<file path="src/rtl/stage3_pkg.sv">
// Shared encodings for the stage-3 RV32M execute unit: funct3 selectors,
// FSM states and the writeback-select code used for M-op results.
package stage3_pkg;

  localparam logic [2:0] F3_MUL    = 3'b000;
  localparam logic [2:0] F3_MULH   = 3'b001;
  localparam logic [2:0] F3_MULHSU = 3'b010;
  localparam logic [2:0] F3_MULHU  = 3'b011;
  localparam logic [2:0] F3_DIV    = 3'b100;
  localparam logic [2:0] F3_DIVU   = 3'b101;
  localparam logic [2:0] F3_REM    = 3'b110;
  localparam logic [2:0] F3_REMU   = 3'b111;

  localparam logic [1:0] RD_SEL_EM = 2'b00;

  typedef enum logic [1:0] {
    ST_IDLE = 2'd0,
    ST_BUSY = 2'd1,
    ST_DONE = 2'd2
  } state_t;

  function automatic logic is_div(input logic [2:0] f3);
    return f3[2];
  endfunction

endpackage

</file>
<file path="src/rtl/stage3_muldiv_iter.sv">
// Radix-2 iterative multiply/divide core: magnitude datapath, 32-step
// sequencer, early-out for divide special cases and final sign fix-up.
module muldiv_iter
  import stage3_pkg::*;
#(
  parameter int XLEN     = 32,
  parameter bit FAST_MUL = 1'b0
) (
  input  logic            clk,
  input  logic            reset,
  input  logic            start,
  input  logic [2:0]      op,
  input  logic [XLEN-1:0] a,
  input  logic [XLEN-1:0] b,
  output logic            busy,
  output logic            done,
  output logic [XLEN-1:0] result
);

  localparam int CW = $clog2(XLEN);

  state_t            state;
  logic [CW-1:0]     count;
  logic [2:0]        op_q;
  logic [XLEN-1:0]   hi, lo, b_q;
  logic              sa, sb;

  logic              a_signed, b_signed, s_a, s_b, div_zero, ovf, fast;
  logic [XLEN-1:0]   mag_a, mag_b;
  logic [2*XLEN-1:0] fast_prod;

  assign a_signed = (op == F3_MULH) | (op == F3_MULHSU) | (op == F3_DIV) | (op == F3_REM);
  assign b_signed = (op == F3_MULH) | (op == F3_DIV) | (op == F3_REM);
  assign s_a      = a_signed & a[XLEN-1];
  assign s_b      = b_signed & b[XLEN-1];
  assign mag_a    = s_a ? -a : a;
  assign mag_b    = s_b ? -b : b;
  assign div_zero = is_div(op) & (b == '0);
  assign ovf      = ((op == F3_DIV) | (op == F3_REM)) & (a == {1'b1, {(XLEN-1){1'b0}}}) & (b == '1);
  assign fast     = FAST_MUL & ~is_div(op);
  assign fast_prod = (2*XLEN)'(mag_a) * (2*XLEN)'(mag_b);

  // hi:lo is the 64-bit product for multiplies, remainder:quotient for divides
  logic [XLEN:0]   sum, shifted, diff;
  logic [XLEN-1:0] hi_n, lo_n;

  always_comb begin
    sum     = {1'b0, hi} + (lo[0] ? {1'b0, b_q} : '0);
    shifted = {hi, lo[XLEN-1]};
    diff    = shifted - {1'b0, b_q};
    hi_n    = sum[XLEN:1];
    lo_n    = {sum[0], lo[XLEN-1:1]};
    if (is_div(op_q)) begin
      if (!diff[XLEN]) begin
        hi_n = diff[XLEN-1:0];
        lo_n = {lo[XLEN-2:0], 1'b1};
      end else begin
        hi_n = shifted[XLEN-1:0];
        lo_n = {lo[XLEN-2:0], 1'b0};
      end
    end
  end

  logic [2*XLEN-1:0] prod_s;
  logic [XLEN-1:0]   quo_s, rem_s;

  always_comb begin
    prod_s = (sa ^ sb) ? -{hi, lo} : {hi, lo};
    quo_s  = (sa ^ sb) ? -lo : lo;
    rem_s  = sa ? -hi : hi;
    case (op_q)
      F3_MUL:                        result = prod_s[XLEN-1:0];
      F3_MULH, F3_MULHSU, F3_MULHU:  result = prod_s[2*XLEN-1:XLEN];
      F3_DIV, F3_DIVU:               result = quo_s;
      default:                       result = rem_s;
    endcase
  end

  assign busy = (state == ST_BUSY);
  assign done = (state == ST_DONE);

  always_ff @(posedge clk) begin
    if (reset) begin
      state <= ST_IDLE;
      count <= '0;
      op_q  <= '0;
      hi    <= '0;
      lo    <= '0;
      b_q   <= '0;
      sa    <= 1'b0;
      sb    <= 1'b0;
    end else begin
      case (state)
        ST_IDLE: begin
          if (start) begin
            op_q <= op;
            b_q  <= mag_b;
            sa   <= s_a;
            sb   <= s_b;
            // Special cases preload final magnitudes with signs cleared
            if (div_zero) begin
              hi    <= a;
              lo    <= '1;
              sa    <= 1'b0;
              sb    <= 1'b0;
              state <= ST_DONE;
            end else if (ovf) begin
              hi    <= '0;
              lo    <= {1'b1, {(XLEN-1){1'b0}}};
              sa    <= 1'b0;
              sb    <= 1'b0;
              state <= ST_DONE;
            end else if (fast) begin
              {hi, lo} <= fast_prod;
              state    <= ST_DONE;
            end else begin
              hi    <= '0;
              lo    <= mag_a;
              count <= CW'(XLEN-1);
              state <= ST_BUSY;
            end
          end
        end
        ST_BUSY: begin
          hi    <= hi_n;
          lo    <= lo_n;
          count <= count - 1'b1;
          if (count == '0) state <= ST_DONE;
        end
        default: state <= ST_IDLE;
      endcase
    end
  end

endmodule

</file>
<file path="src/rtl/stage3_muldiv.sv">
// Stage-3 execute unit: passes ALU results through the EX/MEM register and
// stalls upstream while an RV32M op runs on the iterative core.
module stage3_muldiv
  import stage3_pkg::*;
#(
  parameter int XLEN     = 32,
  parameter bit FAST_MUL = 1'b0
) (
  input  logic            clk,
  input  logic            reset,
  input  logic            in_valid,
  input  logic            m_op,
  input  logic [2:0]      funct3,
  input  logic [XLEN-1:0] rv1,
  input  logic [XLEN-1:0] rv2,
  input  logic [XLEN-1:0] alu_result,
  input  logic [4:0]      rd_in,
  input  logic [1:0]      rd_sel_in,
  output logic            stall,
  output logic [XLEN-1:0] rwdata_em,
  output logic [1:0]      rd_sel,
  output logic [4:0]      rd_em,
  output logic            wb_en
);

  logic            busy, done, idle, start;
  logic [4:0]      rd_q;
  logic [XLEN-1:0] md_result;

  // DONE is excluded so the still-present M-op cannot retrigger the core
  assign idle  = ~busy & ~done;
  assign start = idle & in_valid & m_op;
  assign stall = start | busy;

  muldiv_iter #(
    .XLEN     (XLEN),
    .FAST_MUL (FAST_MUL)
  ) u_iter (
    .clk    (clk),
    .reset  (reset),
    .start  (start),
    .op     (funct3),
    .a      (rv1),
    .b      (rv2),
    .busy   (busy),
    .done   (done),
    .result (md_result)
  );

  always_ff @(posedge clk) begin
    if (reset) begin
      rd_q      <= '0;
      rwdata_em <= '0;
      rd_sel    <= '0;
      rd_em     <= '0;
      wb_en     <= 1'b0;
    end else begin
      if (start) rd_q <= rd_in;
      if (!stall && done) begin
        rwdata_em <= md_result;
        rd_sel    <= RD_SEL_EM;
        rd_em     <= rd_q;
        wb_en     <= 1'b1;
      end else if (!stall && in_valid && !m_op) begin
        rwdata_em <= alu_result;
        rd_sel    <= rd_sel_in;
        rd_em     <= rd_in;
        wb_en     <= 1'b1;
      end else begin
        rwdata_em <= '0;
        rd_sel    <= '0;
        rd_em     <= '0;
        wb_en     <= 1'b0;
      end
    end
  end

endmodule

</file>
<file path="config.mk">
export PLATFORM = ihp-sg13g2
export DESIGN_NAME = stage3_muldiv
export DESIGN_NICKNAME = d
export VERILOG_FILES = /design/src/rtl/stage3_pkg.sv /design/src/rtl/stage3_muldiv_iter.sv /design/src/rtl/stage3_muldiv.sv
export SDC_FILE = /design/constraint.sdc
export NUM_CORES = 1
export LEC_CHECK = 0
export BUFFER_PORTS_ARGS = -buffer_cell sg13g2_buf_4
export CORE_ASPECT_RATIO = 1.5
export CORE_MARGIN = 30
export CORE_UTILIZATION = 30
export CTS_CLUSTER_DIAMETER = 50
export DETAILED_ROUTE_END_ITERATION = 8
export HOLD_SLACK_MARGIN = 0.15
export PLACE_DENSITY = 0.45
export REMOVE_ABC_BUFFERS = 1
export SLEW_MARGIN = 20
export SYNTH_ARGS = -nofsm -noshare
export SYNTH_HDL_FRONTEND = slang
export SYNTH_SLANG_ARGS = --single-unit
</file>
<file path="constraint.sdc">
create_clock -name clk -period 4.35 [get_ports clk]
set_input_delay 0.435 -clock clk [delete_from_list [all_inputs] [get_ports clk]]
set_output_delay 0.435 -clock clk [all_outputs]
set_load 0.05 [all_outputs]
</file>
# Word-level counts from Yosys, hierarchy flattened
# Cells that the tools add are included.
# W data, S select, Z words.
# totals
out_inout_bits	41
elab_cells	111
register_bits	153
# op_classes
n_mux	37
bitwise	19
addsub	8
reduce_logical	17
eq_ne	17
# ops
op	n
$mux W32	15
$neg A32 Y32	4
$pmux W32 S2	2
$pmux W32 S3	1
$eq A32 B32 Y1 const B	2
$mux W64	1
$neg A64 Y64	1
$add A32 B33 Y33	1
$sub A33 B32 Y33	1
$logic_not A32 Y1	1
$mux W5	5
$eq A3 B3 Y1 const B	4
$pmux W5 S2	1
$eq A3 B2 Y1 const B	3
$and A1 B1 Y1	8
$mux W2	4
$mux W1	7
$or A1 B1 Y1	7
$eq A3 B1 Y1 const B	2
$ne A2 B2 Y1 const B	3
$reduce_and A2 Y1	3
$reduce_or A3 Y1	2
$logic_not A5 Y1	1
$sub A5 B1 Y5 const B	1
other kinds (13)	18

# Logic depth before layout (Yosys ltp)
# logic_depth
depth_word	11
ltp_mapped	22

# Modules after synthesis
# A second synthesis with hierarchy kept.
# unflattened
hier_cells	2492
hier_area_um2	29469.1
# by_module_without_submodules
mod	instances	area_per_inst_um2	seq_area_each_um2	cells_per_inst
muldiv_iter	1	25949.2	5290.8	2293
stage3_muldiv	1	3519.9	2204.5	199

# Worst setup path before layout
# Ideal clock, no wire load.
# synth_path
path_type	input to register
start	in rv1[0]
end	reg u_iter.count[0]
arrival_ns	2.631
path_buffers	7
stages	20
slack_ns	1.597
cell_sequence	buf_8 > or4_1 > buf_4 > nor4_2 > nand3b_1 > buf_4 > nor4_2 > nand4_1 > buf_4 > or4_1 > buf_4 > nor3_2 > nand3b_1 > or3_1 > buf_4 > nor3_2 > o21ai_1 > and2_1 > buf_4 > mux2_1
# synth_between
elab_chain_len	5
# synth_lines
item	line_no	text
start: declaration	stage3_muldiv.sv:14	input logic [XLEN-1:0] rv1,
$eq A32 B32 Y1	stage3_muldiv_iter.sv:39	assign ovf = ((op == F3_DIV) | (op == F3_REM)) & (a == {1'b1, {(XLEN-1){1'b0}}}) & (b == '1);
$and A1 B1 Y1 (2 in series)	stage3_muldiv_iter.sv:39	
$ne A2 B2 Y1 (no source line)	--	
$reduce_and A4 Y1 (no source line)	--	
end signal: assignment	stage3_muldiv_iter.sv:119	count <= CW'(XLEN-1);
end signal: assignment	stage3_muldiv_iter.sv:127	count <= count - 1'b1;
end: declaration	stage3_muldiv_iter.sv:23	logic [CW-1:0] count;
# Every way passes these cells.
# A chain may end at the register's enable or synchronous reset.

# Worst setup path after layout
# layout_path
start	reg u_iter.hi[4]
end	reg u_iter.hi[8]
# layout_between
elab_chain_len	4
# layout_lines
item	line_no	text
start: declaration	stage3_muldiv_iter.sv:25	logic [XLEN-1:0] hi, lo, b_q;
start signal: assignment	stage3_muldiv_iter.sv:114	{hi, lo} <= fast_prod;
start signal: assignment	stage3_muldiv_iter.sv:125	hi <= hi_n;
$sub A33 B32 Y33	stage3_muldiv_iter.sv:50	diff = shifted - {1'b0, b_q};
$mux W32	stage3_muldiv_iter.sv:54	if (!diff[XLEN]) begin
$mux W32 *	stage3_muldiv_iter.sv:53	if (is_div(op_q)) begin
$pmux W32 S2 *	stage3_muldiv_iter.sv:93	case (state)
# Every way passes the cells marked *; elsewhere a longest branch is shown, timed or not.

==> out/results.tsv <==
metric	value	unit
result_of_the_run	finished, violations left	
violations	max-fanout violations	
yosys.area_share.xor_xnor	11.8	%
skew_pair_late_insertion_delay	0.30	ns
cts_hold_buf	0	
finalHoldViolations	0	
postCtsSetupRepairBufs	0	
kind_of_launch_point_of_the_worst_setup_path	flip-flop	
finalSetupViolations	0	
fraction_of_the_mapped_netlist_area_in_compound_gates	22.3	%
route.detailed.vias_per_inst	6.46	
final_cell_count_no_fill	2699	
grt_pass1_wl	133	mm
core_area	97900	µm²
via_count_of_the_first_global_routing_pass	17100	
cp_data_required_time	4.50	ns
largest_family_of_logic_cells_by_synthesized_area	simple AND/OR/NAND/NOR gates	
timing.clock.skew	0.0123	ns
timing.reg2reg.worst_path_depth	14	
placed_cells	2643	
post_route_cells_drive_above_1_share	8.30	%
hold_depth	2	
period_needed	3.46	ns
synth_area_leader_cell	dfrbpq_1	
route.metal3.wl	39.3	mm
number_of_filler_instances_in_the_final_layout	6633	
layout-area-overhead-vs-synth	14.5	%
num_io_pins	151	
dp.final_hpwl	76.2	mm
synth_seq_cells	153	
seq_area	7500	µm²
route.vias.total	17400	
slowest_stage	nor4_1	
post-place-ws	0.638	ns
max_clk_rate	0.289	GHz
synthTopCellsByArea	dfrbpq_1, xnor2_1, o21ai_1	
std_cell_rows	101	
synth_cell_types	37	
critPathMaxStageDelay	0.60	ns
num_antenna_cells	0	
synth-warning-count	1	
metal4RoutedLength	3.64	mm
clock_path_buffers	3	
crit_chain	nor2b_1 -> nor3_1 -> nor4_2 -> o21ai_1 -> nand4_1 -> nand4_1 -> a221oi_1 -> nor4_1 -> o21ai_1 -> a21oi_1 -> nor4_1 -> xnor2_1 -> a221oi_1 -> nor4_1	
post-route-worst-setup-slack	0.888	ns
cap_viol_max_count	0	
drtAntennaViolNets	0	
share_of_synthesized_cell_area_in_and_or_nand_and_nor_gates	28.3	%
power_density	203	nW/µm²
grt_antenna_before_repair	1	
yosysTopAreaCellShare	25.3	%
min-delay-path-class	input pin to flip-flop	
path_class	flip-flop to flip-flop	
drt_first_pass_iters	5	
well_tap_count	0	
layout_worst_path_cycle_share	79.6	%
synthesis.area_per_instance	12.1	µm²
cts_tree	done	
cts_root_buf	buf_16	
numPortBuffers	150	
clkSinkCount	153	
slew_headroom	72.9	%
final.setup.tns	0	ns
cp-end-kind	flip-flop	
finalWirelength	91.1	mm
critical_path.max_fanout	7	
cts_made_buffers	49	
dieHeight	445	µm
grt_start_max_net_pins	17	
gr-total-overflow	0	
final_gp_congestion	0.527	
area_used_by_multi_input_combinational_logic	18700	µm²
die_span_in_x	317	µm
drc_violation_count_after_routing	0	
drv_fanout	1	
cts-htree-levels	5	
max-vdd-ir-drop	0.00482	V
grt_setup_unrepaired	false	
ff_to_ff_setup_slack	0.89	ns
worstMarginPinSlew	0.679	ns
layout.nets	2804	
synth_area	29700	µm²
power_leakage	4120	nW
routed_wire_length_per_instance	33.7	µm
muxShareOfSynthArea	0.856	%
yosysSeqAreaShare	25.3	%
crit_path_frequent_cell	nor4_1	
final_number_of_max_transition_violations	0	
cts.reportedPaths.clkPinSlew	0.02	ns
postSynth.topFlopCell	dfrbpq_1	
start_util	30.3	%
post_synth_inst_count	2455	
global_route.usage.total	8.39	%
worst_ep_arrival_time	3.62	ns
die_area	141000	µm²
initialDrtViolationCount	1126	
cts_resized	0	
wire_length_on_metal2	48.1	mm
## logic make-up after synthesis
kind of cell,after synthesis
AND/OR/NAND/NOR,967
AO/OA/AOI/OAI,642
buffers and inverters,437
XOR/XNOR,241
flip-flops,153
multiplexers,14
other,1
## cells in the mapped netlist (all sizes together), types with 41 or more instances
cell type / number
a21oi: 215
a221oi: 108
a22oi: 51
buf: 343
dfrbpq: 153
inv: 94
nand2: 253
nand2b: 65
nand3: 46
nor2: 268
nor2b: 46
nor3: 102
o21ai: 239
xnor2: 200
xor2: 41
## path summary, 6_finish.rpt
path / startpoint / endpoint
max: u_iter.hi[4] / u_iter.hi[8]
min: rd_sel_in[0] / rd_sel[0]
max reg2reg: u_iter.hi[4] / u_iter.hi[8]
min reg2reg: u_iter.count[3] / u_iter.count[3]
## sequential cells by signal, indices dropped and copies added, names as in the netlist
signal / count
rd_sel: 2
u_iter.count: 5
wb_en: 1
u_iter.sb: 1
u_iter.hi: 32
u_iter.state: 2
rwdata_em: 32
rd_em: 5
u_iter.b_q: 32
u_iter.lo: 32
u_iter.sa: 1
rd_q: 5
u_iter.op_q: 3
## cells in the final DEF (no fill, tap or decap), types with 9 or more instances in the layout
cell	n
nand3b_1	14
nor2_1	265
buf_1	229
buf_16	49
inv_1	99
a21oi_1	214
nor4_1	28
nand2b_1	64
mux2_1	14
xnor2_1	200
tiehi	153
or4_1	13
and2_1	28
nand2_1	253
and3_1	9
nand4_1	38
or3_1	12
nand3_1	46
a221oi_1	108
buf_4	150
nor4_2	10
nor3_1	95
dfrbpq_1	153
a21o_1	29
o21ai_1	239
nor2b_1	45
a22oi_1	51
xor2_1	41
or2_1	28
## worst max-delay path, delay by kind of cell, from the launching register on
kind | cells | cell delay [ns]
xor+xnor | 1 | 0.21
simple gates | 8 | 1.84
compound gates | 5 | 1.01
flops | 1 | 0.27
## report_power, final
part           switching [W]  internal [W]
sequential          0.000162       0.00215
clock               0.000659       0.00164
combinational        0.00145      0.000827
total                0.00227       0.00461
## area by class of cell
type                            count  share of cell area [%]
Clock buffer                       49                    6.54
Clock inverter                      7                   0.112
Inverter                           94                    1.52
Multi-Input combinational cell   1864                    55.2
Sequential cell                   153                    22.1
Tie cell                          153                    3.27
Timing Repair Buffer              379                    11.3
## per-stage QoR
stage / instance area [µm²] / util (%) / total power [W] / hold slack [ns]
after detailed placement: 31700 / 32.4 / 0.00457 / 0.286
after floorplan: 27900 / - / 0.00376 / 0.267
after global routing: 34000 / 34.7 / 0.00724 / 0.247
after CTS: 34000 / 34.7 / 0.00689 / 0.244
final: 34000 / 34.7 / 0.00688 / 0.291
after global placement: 31700 / 32.4 / 0.00457 / 0.284
## layer usage
layer	GRT usage (%)	up-vias	share of wire, %
Metal1	-	8772	-
Metal2	21.1	8205	53
Metal3	13.0	445	43
Metal4	0.254	7	4.0
Metal5	0	-	0.044
No activity file was read; power rests on OpenSTA's default activity.
